--- src/rtl/rf_wr_arbiter.sv ---
// rf_wr_arbiter: two writeback sources share the regfile's single write port.
// It also tracks registers with long-latency results still outstanding and
// raises a decode stall on RAW and WAW hazards.
module rf_wr_arbiter #(
  parameter int ROUND_ROBIN = 1,
  parameter int AW          = 5,
  parameter int DW          = 32
) (
  input  logic          clk,
  input  logic          reset,
  input  logic          s0_valid,
  output logic          s0_ready,
  input  logic [AW-1:0] s0_addr,
  input  logic [DW-1:0] s0_data,
  input  logic          s1_valid,
  output logic          s1_ready,
  input  logic [AW-1:0] s1_addr,
  input  logic [DW-1:0] s1_data,
  input  logic          issue_vld,
  input  logic [AW-1:0] issue_addr,
  input  logic [AW-1:0] rd_addr1,
  input  logic [AW-1:0] rd_addr2,
  output logic          stall,
  output logic          rf_we,
  output logic [AW-1:0] rf_addr3,
  output logic [DW-1:0] rf_wd3
);

  localparam int NREG = 1 << AW;

  // last_grant_q: 0 = s0 won the last grant, 1 = s1 won it
  logic            last_grant_q;
  logic            rf_we_q;
  logic [AW-1:0]   rf_addr3_q;
  logic [DW-1:0]   rf_wd3_q;
  logic [NREG-1:0] pending_q;
  logic [NREG-1:0] pending_d;
  logic [NREG-1:0] set_vec;
  logic [NREG-1:0] clr_vec;
  logic            grant0;
  logic            grant1;
  logic            hz_rd1;
  logic            hz_rd2;
  logic            hz_waw;
  logic            hz_inflight;
  logic            issue_set;

  // Arbitration: a lone requester always wins; on conflict either rotate or favour s0
  always_comb begin
    grant0 = 1'b0;
    grant1 = 1'b0;
    if (!reset) begin
      if (s0_valid && s1_valid) begin
        if ((ROUND_ROBIN != 0) && !last_grant_q) grant1 = 1'b1;
        else                                      grant0 = 1'b1;
      end else if (s0_valid) begin
        grant0 = 1'b1;
      end else if (s1_valid) begin
        grant1 = 1'b1;
      end
    end
  end

  assign s0_ready = grant0;
  assign s1_ready = grant1;

  // Hazard detection against outstanding long-latency results and the write in flight
  always_comb begin
    hz_rd1      = (rd_addr1 != '0) && pending_q[rd_addr1];
    hz_rd2      = (rd_addr2 != '0) && pending_q[rd_addr2];
    hz_waw      = issue_vld && pending_q[issue_addr];
    hz_inflight = rf_we_q && (((rf_addr3_q == rd_addr1) && (rd_addr1 != '0)) ||
                              ((rf_addr3_q == rd_addr2) && (rd_addr2 != '0)));
  end

  assign stall     = !reset && (hz_rd1 || hz_rd2 || hz_waw || hz_inflight);
  assign issue_set = issue_vld && (issue_addr != '0) && !stall;

  // One-hot set/clear requests for the pending scoreboard
  always_comb begin
    set_vec = '0;
    clr_vec = '0;
    if (issue_set) set_vec = NREG'(1) << issue_addr;
    if (grant1)    clr_vec = NREG'(1) << s1_addr;
  end

  // Per-register next state: a new issue outranks a same-cycle retirement; r0 never pends
  generate
    for (genvar gi = 0; gi < NREG; gi++) begin : g_pend
      if (gi == 0) begin : g_zero
        assign pending_d[gi] = 1'b0;
      end else begin : g_bit
        assign pending_d[gi] = set_vec[gi] | (pending_q[gi] & ~clr_vec[gi]);
      end
    end
  endgenerate

  // Scoreboard register
  always_ff @(posedge clk) begin
    if (reset) pending_q <= '0;
    else       pending_q <= pending_d;
  end

  // Remember the most recent winner; starts as s1 so s0 takes the first conflict
  always_ff @(posedge clk) begin
    if (reset)       last_grant_q <= 1'b1;
    else if (grant0) last_grant_q <= 1'b0;
    else if (grant1) last_grant_q <= 1'b1;
  end

  // Write stage: register the winner; writes to r0 are accepted but never enabled
  always_ff @(posedge clk) begin
    if (reset) begin
      rf_we_q    <= 1'b0;
      rf_addr3_q <= '0;
      rf_wd3_q   <= '0;
    end else begin
      rf_we_q <= (grant0 && (s0_addr != '0)) || (grant1 && (s1_addr != '0));
      if (grant0) begin
        rf_addr3_q <= s0_addr;
        rf_wd3_q   <= s0_data;
      end else if (grant1) begin
        rf_addr3_q <= s1_addr;
        rf_wd3_q   <= s1_data;
      end
    end
  end

  assign rf_we    = rf_we_q;
  assign rf_addr3 = rf_addr3_q;
  assign rf_wd3   = rf_wd3_q;

endmodule

--- config.mk ---
export PLATFORM = asap7
export DESIGN_NAME = rf_wr_arbiter
export DESIGN_NICKNAME = d
export VERILOG_FILES = /design/src/rtl/rf_wr_arbiter.sv
export SDC_FILE = /design/constraint.sdc
export NUM_CORES = 1
export LEC_CHECK = 0
export BUFFER_PORTS_ARGS = -buffer_cell BUFx2_ASAP7_75t_R
export CAP_MARGIN = 20
export CORE_UTILIZATION = 55
export CORNER = WC
export DETAILED_ROUTE_END_ITERATION = 7
export PLACE_DENSITY = 0.78
export SYNTH_ARGS = -nofsm -noshare
export SYNTH_HDL_FRONTEND = slang
export SYNTH_SLANG_ARGS = --single-unit
--- constraint.sdc ---
# times in ps, capacitances in fF
create_clock -name clk -period 520 [get_ports clk]
set_input_delay 52 -clock clk [delete_from_list [all_inputs] [get_ports clk]]
set_output_delay 52 -clock clk [all_outputs]
set_load 5 [all_outputs]
# == After elaboration in Yosys (flattened, before gate mapping) ==
# Cells that the tools add are included.
# totals
regBits,71
latchBits,0
ram_bits,0
romBits,0
in_bits,94
out_inout_bits,41
n_memories,0
# classes
n_addsub,0
mul,0
n_div,0
magnitude_cmp,3
n_eq_ne,2
shifts,2
n_mux,23
n_bitwise,93
reduce_logical,25
# op_table
op,count
two-way mux 32 bit,4
"<< shifter 1 x 5 -> 32 bit, first input constant",2
AND 1 bit,31
NOT 1 bit,31
OR 1 bit,31
nonzero test 5 bit,5
"< comparator 5 x 6 -> 1 bit, second input constant",3
binary-select mux 1 bit (select 5 bit),3
two-way mux 1 bit,14
logical AND 1 bit,12
== test 5 bit,2
two-way mux 5 bit,2
logical OR 1 bit,5
logical NOT 1 bit,2
nonzero test 2 bit,1

# == Longest topological paths before layout ==
# Gate-level depths: netlist of run 1.
# logic_depth
depth_word,11
mapped_depth,10
mapped_depth_nobuf,7

# == Worst setup path after synthesis of run 1 ==
# Ideal clock, no wire load.
# synth_path
path_kind,reg2reg
start,register pending_q[25]
end,register pending_q[30]
setup_ps,27.3
arrival_ps,466.9
path_slack_ps,25.8
path_stages_with_launch,10
synth_period_minus_slack_ps,494.2
path_cell_list,DFFHQNx1 -> NAND2x1 -> OA211x2 -> AO221x1 -> OR4x1 -> NAND3x1 -> OA222x2 -> BUFx6f -> AO32x1 -> BUFx3
# synth_via
elab_chain_cells,11
elab_cells_between_ends,17
cone_classes,mux: 7; bitwise: 1; reduce/logical: 9
# synth_rtl
element,line_no,source
from (decl),36,logic [NREG-1:0] pending_q;
from (signal assigned),101,else pending_q <= pending_d;
binary-select mux 1 bit (select 5 bit) (on tied branches),"69, 70",
two-way mux 1 bit (on tied branches),"69, 70",
logical AND 1 bit (on tied branches),"69, 70",
logical OR 1 bit,76,assign stall = !reset && (hz_rd1 || hz_rd2 || hz_waw || hz_inflight);
logical OR 1 bit * (2 in series),76,
logical AND 1 bit *,76,
logical NOT 1 bit *,77,assign issue_set = issue_vld && (issue_addr != '0) && !stall;
logical AND 1 bit *,77,
two-way mux 32 bit *,83,if (issue_set) set_vec = NREG'(1) << issue_addr;
OR 1 bit *,93,assign pending_d[gi] = set_vec[gi] | (pending_q[gi] & ~clr_vec[gi]);
# Every way passes the cells marked *; elsewhere a longest branch is shown, timed or not. The select of a mux whose other input is x is not followed.
# A chain may end at the register's enable or synchronous reset.

# == Worst setup path after layout of run 1 ==
# layout_path
start,register pending_q[25]
end,output port stall
# layout_via
elab_chain_cells,7
elab_cells_between_ends,13
cone_classes,mux: 6; reduce/logical: 7
# layout_rtl
element,line_no,source
binary-select mux 1 bit (select 5 bit) (on tied branches),"69, 70",
two-way mux 1 bit (on tied branches),"69, 70",
logical AND 1 bit (on tied branches),"69, 70",
logical OR 1 bit,76,
logical OR 1 bit * (2 in series),76,
logical AND 1 bit *,76,
to (decl),23,"output logic stall,"
# Marks and branches as above.

==> impl.org, run 1 <==
** Route
- For this run, design rule violations remaining after detail routing come to 0.
- Average via count per standard cell :: about 7.6
- Antenna-violating nets left :: 0
- The first detailed-routing pass ran for 4 iterations.
- Via count :: approximately 6,000
- Drt initial violations :: approximately 90
- Post-Route WL :: 1820 um
- DR WL/cell :: roughly 2.2 um

** Placed design
- Post-Place Setup Slack :: -6.50 ps
- In this run the tool buffered the top-level ports with roughly 130 buffer cells.
- RD Place Congestion :: roughly 0.62
- Detailed Place HPWL :: 1400 um

** GRT
- Global routing finished with a remaining overflow of 0.
- First-pass GRT wire length :: between 2000 and 3000 um
- Maximum number of pins on one net before global-route repair :: 71
- For this run, the total global-route usage over all layers was measured as between 10% and 20%.
- The via count of the first global-routing pass came to approximately 5,800.

** Outcome
- Violations in the final reports :: setup timing
- The run finished, with violations left.

** Worst setup path
- CP endpoint kind :: primary output
- Crit start category :: register
- Worst reg2reg setup slack :: -22 ps
- The critical path is of the register to primary output type.
- Sequence of cells on the critical path :: BUFx3 -> NAND2x1 -> OA211x2 -> OR3x1 -> AO21x1 -> AOI221x1 -> OA222x2 -> INVx2 -> BUFx6f
- Worst path arrival time :: roughly 530 ps
- At the worst endpoint, the required time is roughly 470 ps.
- The worst register-to-register path has a depth of 11.
- Worst reg2reg path startpoint :: pending_q[25]
- The slowest stage of the critical path is the DFFHQNx1 cell.
- Gate family responsible for the most delay along the worst path :: compound AO/OA/AOI/OAI gates
- Highest cell delay on the worst timing path :: approximately 110 ps
- In this run the worst path has a maximum fanout of 4.
- Crit path buffers/inverters :: 3
- Critical register-to-register path endpoint :: pending_q[18]

** Synth
- In this run, synthesis produced a sequential element count of 70.
- For this run, the number of Yosys warnings is 1.
- The most used flip-flop cell after synthesis is DFFHQNx1.
- Post-synth ARST share :: 0%
- Total nets after synthesis :: approximately 690
- After synthesis, the netlist uses 32 different library cells.
- Synthesis handed over a netlist of 593 instances.
- Mean instance size in the synthesized netlist :: approximately 0.12 um^2
- DFFHQNx1 takes more of the synthesized area than any other cell.
- Sequential element share of the synthesized area :: between 20% and 30%
- In the post-synthesis netlist, the biggest area contributors are DFFHQNx1 (29%), AO22x1 (7.3%), OA211x2 (6.5%).
- After synthesis, the largest area contributor takes up slightly below 30% of total cell area.
- Cell area after technology mapping :: a little over 70 um^2

** Pwr
- Max VDD drop :: around 4.1 mV
- Power density of the placed cells :: between 4000 and 5000 mW/mm^2
- Summed over all cells, the static leakage comes to ~1000 nW.

** Clock network
- Buffers inserted during clock tree synthesis total 9.
- # H-tree levels :: 3
- Clk pin slew, worst setup/hold paths :: roughly 37 ps
- Root buf cell :: BUFx4
- TritonCTS built the clock tree.
- Worst-Skew Late Latency :: between 90 and 100 ps
- Count of clock tree sinks :: 70
- The clock passes through at most 2 buffers.

** STA
- Max-slew violation count :: 0
- Final Cycle Share :: 112%
- Count of final setup violators :: 31
- Max Freq :: roughly 1700 MHz
- Setup repair after global routing could not meet its margin everywhere.
- In this run the tightest slew margin relative to its limit is roughly half.
- After layout, the worst setup slack is -61.7 ps.
- The count of final hold-check violations was 0.
- Slew of the pin with the lowest slew margin :: 166 ps
- Shortest period the worst path allows :: roughly 580 ps
- Clock Skew :: ~7 ps

** Floorplan
- The initial utilization of the core area, before any placement, comes to ~56%.
- Placeable Area :: approximately 120 um^2
- Cell Rows :: approximately 40
- Number of top-level pins :: around 140
- Die outline height :: roughly 13 um
- The die covers about 180 um^2.
- Width of the chip :: about 13 um

** Min path
- Launch instance of the worst min-delay path :: s0_valid
- End of the worst hold path :: last_grant_q
- The path class of the tightest hold or removal check is input port to register.
- The worst hold path passes through 3 cells.

** Final layout
- From synthesis to final layout, the design area changed by 19.4%.
- For this run, the post-layout net count is slightly above 800.
- Share of the core filled with cells :: 67.3%
- Filler instances :: roughly 670
- Diode count :: 0
- Proportion of layout cells with a drive suffix above 1 :: between 40% and 50%

** Flow run
- Max_cap viols :: 0
-- kinds of logic after synthesis --
kind of cell    after synthesis  synth area share [%]
compound gates              201                  34.3
buf+inv                     148                  13.2
simple gates                166                  21.6
flops                        70                  29.0
xor+xnor                      8                  1.82
-- synth_stat cells, types with 12 or more instances --
cell type  count
OA211x2       39
INVx1         81
AND2x2        12
OA21x2        43
AOI21x1       24
AND3x1        19
NAND2x1       46
BUFx3         29
AO32x1        23
AO22x1        39
NOR2x1        47
BUFx2         29
DFFHQNx1      70
-- metrics by stage --
step	power (mW)	area [um^2]	hold WS (ps)	TNS, ps	std cells
5_1_grt	0.350	84.1	-0.361	-653	809
3_3_place_gp	0.227	80.4	101	0	783
6_report	0.342	84.1	3.78	-551	809
4_1_cts	0.339	83.3	2.14	-166	803
2_1_floorplan	0.206	70.4	75.5	0	593
3_5_place_dp	0.228	80.4	103	-46.1	783
-- registers in the layout, indices dropped and copies added, names as in the netlist --
signal        flops
last_grant_q      1
rf_wd3           32
rf_addr3          5
rf_we             1
pending_q        31
-- area by class of cell --
type	instances	area [um^2]	area share, %
timing repair buffer	184	14.5	17.3
inverter	83	3.69	4.39
tap	82	2.39	2.84
sequential	70	20.4	24.3
multi-input combinational	375	40.7	48.4
clock buffer	15	2.35	2.79
-- report_power, final --
part	leakage (nW)	switching [mW]	total (mW)	internal, mW
sequential	187	0.00482	0.137	0.132
combinational	774	0.0476	0.0910	0.0427
clock	45.0	0.0437	0.114	0.0699
-- worst register-to-register path, delay by kind of cell (launching register included) --
family                 cells  stage delay, ps
AO/OA/AOI/OAI              5             222
flip-flops                 1             106
buffers and inverters      4             133
AND/OR/NAND/NOR            2              59
-- routing by layer --
layer / share of wire (%) / global-route usage (%) / up-vias / routed length (um)
M1: - / - / 2341 / -
M7: 0 / 0 / - / 0
M3: 48 / 24.0 / 493 / 866
M5: 8.3 / 6.56 / 2 / 150
M6: 0 / 0 / 2 / 0
M2: 32 / 25.3 / 3151 / 588
M4: 12 / 4.27 / 134 / 210
-- cells in the final DEF, fill, tap and decap left out, types with 3 or more instances in the layout --
cell type / n
BUFx2: 167
INVx1: 79
DFFHQNx1: 70
NOR2x1: 47
NAND2x1: 46
OA21x2: 43
OA211x2: 39
AO22x1: 39
AOI21x1: 24
AO32x1: 23
AND3x1: 19
AND2x2: 12
AO21x1: 11
AND4x1: 11
BUFx6f: 11
OR3x1: 10
OR4x1: 10
BUFx4: 9
XOR2x2: 8
AOI211x1: 8
BUFx3: 6
OR5x1: 5
INVx2: 4
OAI21x1: 3
AO221x1: 3
NAND3x1: 3
OA33x2: 3
-- worst max-delay path by stage --
stage                    endpoint           from  cells after the start
finish                      stall  pending_q[25]                      9
global route                stall  pending_q[25]                      9
CTS                         stall  pending_q[25]                      8
detailed placement   pending_q[1]  issue_addr[1]                      9
global placement    pending_q[26]    rd_addr2[0]                     10
floorplan           pending_q[30]  pending_q[25]                      9
-- repair_timing --
action | CTS | global route
pin swaps | 5 | 1
resized for setup | 8 | 8
setup endpoints to repair | 7 | 31
hold buffers | 0 | 0
setup buffers | 5 | 6
Power figures use the tool's default switching activity.
==> inputs of run 2 (changes only) <==
--- a/config.mk
+++ b/config.mk
@@ -9,6 +9,7 @@
 export CAP_MARGIN = 20
 export CORE_UTILIZATION = 55
 export CORNER = WC
+export CTS_BUF_LIST = BUFx16f_ASAP7_75t_R
 export DETAILED_ROUTE_END_ITERATION = 7
 export PLACE_DENSITY = 0.78
 export SYNTH_ARGS = -nofsm -noshare
==> impl.org, run 2 (same netlist as run 1, synthesis figures left out) <==
** Outcome
- The flow ran to the end, but the final reports show violations.
- The checks that failed: setup timing.

** Route
- DRC violation count after routing :: 0 (unchanged)
- The mean routed wirelength per cell came to 2.25 um (about the same).
- Average via count per standard cell :: 7.61 (+0.49%)
- Post-Route WL :: 1820 um (+0.33%)
- The detailed-route via count came to 6,168 (+0.73%).
- Drt first pass iters :: 4 (unchanged)
- The count of antenna-violating nets left after detailed routing came to 0 (unchanged).
- The iteration-0 DRC count of the detailed router came to 83 (-9.8%).

** Clock network
- Clock tree from TritonCTS :: built
- Worst-Skew Late Latency :: 66 ps (-27 ps)
- The CTS sink count came to 70 (unchanged).
- # H-tree levels :: 3 (unchanged)
- Clk pin slew, worst setup/hold paths :: 16 ps (-20 ps)
- Root buf cell :: BUFx16f
- The maximum root-to-sink buffer count was 2 (unchanged).
- The CTS buffer count was 9 (unchanged).
- The cts-stage hold buffer count was 0 (unchanged).

** STA
- The final cycle utilization of the critical path is 105% (-6.4 points).
- The clock skew came to 5.61 ps (-1.42 ps).
- RSZ-0062 raised after global routing :: true
- The actual slew at the worst max-slew pin came to 165 ps (-1.26 ps).
- The headroom to the max-slew limit came to 48.6% (+0.39 points).
- The worst hold margin came to 35.1 ps (+31.3 ps).
- Final-report hold violation count :: 0 (unchanged)
- Shortest period the worst path allows :: 548 ps (-33.4 ps)
- The number of pins with negative max-slew slack in the final report came to 0 (unchanged).
- The sum of negative setup slack was -422 ps (+129 ps).
- Count of final setup violators :: 31 (unchanged)
- Max Freq :: 1820 MHz (+6.1%)
- Setup ws final :: -28.3 ps (+33.4 ps)

** Floorplan
- Number of top-level pins :: 135 (unchanged)
- The area of the core is 125 um^2 (unchanged).
- The cell row count is 41 (unchanged).
- Die Footprint :: 177 um^2 (unchanged)
- Width of the chip :: 13.3 um (unchanged)
- The die span in y was 13.3 um (unchanged).
- Effective utilization at floorplan :: 56.4% (unchanged)

** Worst setup path
- STA classifies the critical path endpoint as a primary output.
- STA classifies the critical path startpoint as a register.
- The peak fanout along the critical path came to 4 (unchanged).
- Critical path start-end classification :: register to primary output
- The worst endpoint required time was 468 ps (about the same).
- Worst path arrival time :: 496 ps (-33 ps)

** Placed design
- Detailed Place HPWL :: 1400 um (unchanged)
- Number of input and output port buffers inserted :: 134 (unchanged)
- The routability congestion estimate from global placement was 0.619 (unchanged).

** Min path
- The worst hold path belongs to the class input port to register.

** Pwr
- Leakage power of the design :: 1040 nW (+3.8%)
- Max VDD drop :: 5.14 mV (+26%)
- The power density over the cells was 4650 mW/mm^2 (+14%).

** Final layout
- The final-layout fill cell count was 651 (-3.1%).
- The library cells used most frequently in the layout, excluding fill and tap cells, are BUFx2 (166), INVx1 (81), DFFHQNx1 (70).
- The fraction of layout instances using a drive strength above 1 is 43.1% (-0.12 points).
- Flip-flop count of the largest register, all copies and words added :: 32 (unchanged)
- Layout Nets :: 819 (+0.24%)
- The antenna cell count was 0 (unchanged).
- The library cell used most frequently in the layout, excluding fill and tap cells, is BUFx2.
- The combined flip-flop and latch cell area was 20.4 um^2 (unchanged).
- Signed area change from the synthesized netlist to the final layout :: 21.5%
- Area of combinational cells with multiple inputs :: 40.7 um^2 (unchanged)

** GRT
- Number of global-route vias before repair :: 5,754 (-0.069%)
- Total gr overflow :: 0 (unchanged)
- First-pass GRT wire length :: 2800 um (+0.61%)
- The pin count of the biggest net entering global routing is 71 (unchanged).
- Overall track demand over capacity in global routing :: 12.3% (+0.063 points)

** Flow run
- The number of max-cap violations is 0 (unchanged).
## run 2: worst max-delay path: stages (launching register included)
cell and delay [ps]:
DFFHQNx1 99, BUFx3 40, NAND2x1 12, OA211x2 53, OR3x1 46, AO21x1 36
AOI221x1 30, OA222x2 64, INVx2 16, BUFx6f 31
## run 2: per-layer routing
metal | wire length [um] | global-route usage (%) | vias to the layer above
M7 | 0 | 0 | -
M6 | 1 | 0 | 2
M5 | 143 | 6.24 | 6
M4 | 216 | 4.16 | 137
M3 | 880 | 24.3 | 562
M2 | 580 | 25.7 | 3116
M1 | - | - | 2345
## run 2: path summary, 6_finish.rpt
kind / startpoint / to / slack, ps / depth (start not counted)
min: s0_valid / last_grant_q / 35 / 3
min reg2reg: pending_q[30] / pending_q[30] / 104 / 2
max: pending_q[25] / stall / -28 / 9
max reg2reg: pending_q[25] / pending_q[14] / -21 / 11
## run 2: area by class of cell
class	instances	area share (%)
Clock inverter	4	0.239
Sequential cell	70	23.9
Tap cell	82	2.79
Inverter	83	4.31
Multi-Input combinational cell	375	47.5
Timing Repair Buffer	186	17.1
Clock buffer	11	4.12
## run 2: per-stage QoR
step / setup slack, ps / cells / area (um^2) / power (mW) / util (%)
after floorplan: 25.8 / 593 / 70.4 / 0.206 / -
after global placement: 1.71 / 783 / 80.4 / 0.227 / 64.3
after detailed placement: -6.50 / 783 / 80.4 / 0.228 / 64.3
after CTS: -22.4 / 803 / 84.7 / 0.396 / 67.8
after global routing: -31.5 / 811 / 85.6 / 0.408 / 68.5
final: -28.3 / 811 / 85.6 / 0.398 / 68.5
## run 2: timing repair
item                       in CTS  in global routing
setup endpoints to repair       1                 31
resized for setup               8                  7
setup buffers                   5                  8
gates cloned                    0                  0
pin swaps                       5                  1
## run 2: where the power goes
| part | total (mW) | switching [mW] | internal [mW] |
|---|---|---|---|
| logic | 0.0909 | 0.0476 | 0.0425 |
| clock network | 0.168 | 0.0537 | 0.114 |
| registers | 0.139 | 0.00485 | 0.134 |
| total | 0.398 | 0.106 | 0.291 |
==> inputs of run 3 (changes only) <==
--- a/config.mk
+++ b/config.mk
@@ -7,11 +7,11 @@
 export LEC_CHECK = 0
 export BUFFER_PORTS_ARGS = -buffer_cell BUFx2_ASAP7_75t_R
 export CAP_MARGIN = 20
-export CORE_UTILIZATION = 55
+export CORE_UTILIZATION = 50
 export CORNER = WC
 export CTS_BUF_LIST = BUFx16f_ASAP7_75t_R
 export DETAILED_ROUTE_END_ITERATION = 7
-export PLACE_DENSITY = 0.78
+export PLACE_DENSITY = 0.75
 export SYNTH_ARGS = -nofsm -noshare
 export SYNTH_HDL_FRONTEND = slang
 export SYNTH_SLANG_ARGS = --single-unit
==> constraint.sdc (replaced) <==
# times in ps, capacitances in fF
create_clock -name clk -period 470 [get_ports clk]
set_input_delay 47 -clock clk [delete_from_list [all_inputs] [get_ports clk]]
set_output_delay 47 -clock clk [all_outputs]
set_load 5 [all_outputs]
==> impl.org, run 3 (same netlist as run 1, synthesis figures left out) <==
** STA
- The clock skew came to 5.50 ps (-0.117 ps).
- RSZ-0062 raised after global routing :: true
- The number of pins with negative max-slew slack in the final report came to 0 (unchanged).
- Max Freq :: 1820 MHz
- The worst hold margin came to 31.7 ps (-3.38 ps).
- Count of final setup violators :: 32 (+3.2%)
- The setup slack after layout was -79.4 ps (-51.0 ps).
- The count of final hold-check violations was 0 (unchanged).
- Worst max-slew margin expressed relative to the limit :: 41.7% (-6.8 points)
- The actual slew at the worst max-slew pin came to 187 ps (+21.9 ps).
- The worst path uses 117% of the clock period.
- Shortest period the worst path allows :: 549 ps

** Floorplan
- The number of top-level pins came to 135 (unchanged).
- Die outline height :: 13.9 um (+4.1%)
- The area of the die came to 192 um^2 (+8.5%).
- The die span in x was 13.9 um (+4.1%).
- Cell Rows :: 43 (+4.9%)
- Placeable Area :: 137 um^2 (+9.9%)
- The initial cell density of the core is 51.3% (-5.1 points).

** Route
- The detailed-router iteration count before antenna repair is 4 (unchanged).
- The amount of wire on M3 after detailed routing came to 901 um (+2.4%).
- Detailed-routed wire length on M4 :: 179 um (-17%)
- The iteration-0 DRC count of the detailed router is 175 (+110%).
- Post-Route WL :: 1840 um (+0.82%)
- The count of unresolved DRC violations after routing is 0 (unchanged).
- Antenna-violating nets left :: 0 (unchanged)
- The M2 wire length came to 614 um (+5.9%).
- Average via count per standard cell :: 7.38 (-3.0%)
- The detailed-route via count came to 6,292 (+2.0%).
- DR WL/cell :: 2.15 um (-4.1%)

** Clock network
- Number of buffers created by CTS :: 9 (unchanged)
- Clk buf depth :: 2 (unchanged)
- Clk pin slew, worst setup/hold paths :: 15 ps (about the same)
- The CTS sink count was 70 (unchanged).
- The number of levels in the clock H-tree was 3 (unchanged).
- Clock tree from TritonCTS :: built
- The clock network latency to the later pin of the worst-skew pair was 66 ps (about the same).
- Root buf cell :: BUFx16f

** Worst setup path
- Worst reg2reg path startpoint :: pending_q[25]
- The worst setup path is launched from a register.
- End point of the critical path :: stall
- Count of cells along the worst register-to-register path :: 9 (-2)
- The worst endpoint required time came to 423 ps (-45 ps).
- The worst register-to-register path ends at pending_q[3].
- CP endpoint kind :: primary output
- Tracing the worst setup path back leads to its startpoint at pending_q[25].
- By startpoint and endpoint, the worst setup path is classified as register to primary output.
- Critical path peak fanout :: 4 (unchanged)
- Worst reg2reg setup slack :: -76 ps (-54 ps)
- Worst path arrival time :: 502 ps (+6 ps)

** Outcome
- The flow ran to the end, but the final reports show violations.
- The checks that failed: setup timing.

** Final layout
- The combined flip-flop and latch cell area came to 20.4 um^2 (unchanged).
- Leaving out fill and tap cells, the most frequent cell in the layout is BUFx2.
- The antenna cell count came to 0 (unchanged).
- The final-layout fill cell count came to 681 (+4.6%).
- The design area was 88.5 um^2 (+3.4%).
- Proportion of layout cells with a drive suffix above 1 :: 45.9% (+2.8 points)
- Flip-flop count of the largest register, all copies and words added :: 32 (unchanged)
- The area of the multi-input gates was 40.7 um^2 (unchanged).
- Compared with the post-synthesis result, the final layout area differs by 25.6%.
- Layout Nets :: 856 (+4.5%)
- The library cells used most frequently in the layout, excluding fill and tap cells, are BUFx2 (198), INVx1 (81), DFFHQNx1 (70).

** Placed design
- Detailed Place HPWL :: 1440 um (+3.3%)
- Post-Place Setup Slack :: -52.6 ps (-46.1 ps)
- The routability congestion estimate from global placement is 0.613 (-0.87%).
- The number of buffer cells added on primary ports was 134 (unchanged).
- Instance area after placement :: 84.5 um^2 (+5.1%)

** GRT
- Number of global-route vias before repair :: 5,980 (+3.9%)
- The wire length of the first global-routing pass is 2860 um (+2.1%).
- The pin count of the biggest net entering global routing is 64 (-9.9%).
- Overall track demand over capacity in global routing :: 11.5% (-0.75 points)
- Total gr overflow :: 0 (unchanged)

** Min path
- The count of cells along the worst hold path was 3 (unchanged).
- Class of the tightest hold or removal check :: input port to register
- In this run the most critical hold path is launched from s0_valid.

** Pwr
- Max VDD drop :: 3.71 mV (-28%)
- The static leakage came to 1090 nW (+4.8%).
- The power density over the cells was 5030 mW/mm^2 (+8.2%).

** Flow run
- The number of max-cap violations came to 0 (unchanged).
run 3: cell types whose count changed in the layout (fill, tap and decap cells not counted), sizes merged:
cell / change
BUF: +37
INV: +1
run 3: repair_timing:
item,CTS,global route
pin swaps,1,1
hold endpoints to repair,0,0
gates cloned,0,0
endpoints found under the setup margin,29,33
resized for setup,2,1
setup buffers,1,0
hold buffers,0,0
run 3: where the power goes:
part | leakage, nW | total [mW] | switching (mW) | internal (mW)
Clock | 82.4 | 0.190 | 0.0623 | 0.128
Sequential | 187 | 0.153 | 0.00494 | 0.148
Combinational | 824 | 0.102 | 0.0532 | 0.0476
run 3: layout make-up:
| class | instances | area share (%) |
|---|---|---|
| timing repair buffer | 223 | 19.6 |
| inverter | 83 | 4.15 |
| tap | 86 | 2.83 |
| clock inverter | 5 | 0.379 |
| multi-input combinational | 375 | 46.0 |
| sequential | 70 | 23.1 |
| clock buffer | 11 | 3.99 |
run 3: routing by layer:
layer | global-route usage [%] | share of wire, % | up-vias
M4 | 3.43 | 9.7 | 125
M6 | 0 | 0 | 2
M7 | 0 | 0 | -
M3 | 23.9 | 49 | 500
M1 | - | - | 2420
M5 | 5.84 | 7.8 | 2
M2 | 23.2 | 33 | 3243
run 3: metrics by stage:
stage	instances	TNS, ps	util, %	power (mW)
4_1_cts	853	-1697	64.4	0.445
6_report	853	-1990	64.4	0.445
3_5_place_dp	836	-1306	61.5	0.257
5_1_grt	853	-2141	64.4	0.455
3_3_place_gp	836	-1149	61.5	0.256
2_1_floorplan	593	-433	-	0.228
run 3: how the worst min path moves through the flow:
stage	end	slack, ps
2_1_floorplan	last_grant_q	70
3_3_place_gp	last_grant_q	98
3_5_place_dp	last_grant_q	100
4_1_cts	last_grant_q	30
5_1_grt	last_grant_q	33
6_report	last_grant_q	32
run 3: worst max-delay path, cell delays in order, from the launching register on:
cell and delay, ps:
DFFHQNx1 107, NAND2x1 21, OA211x2 58, AO221x1 50, OR4x1 59, NAND3x1 26
OA222x2 59, INVx1 17, BUFx3 37
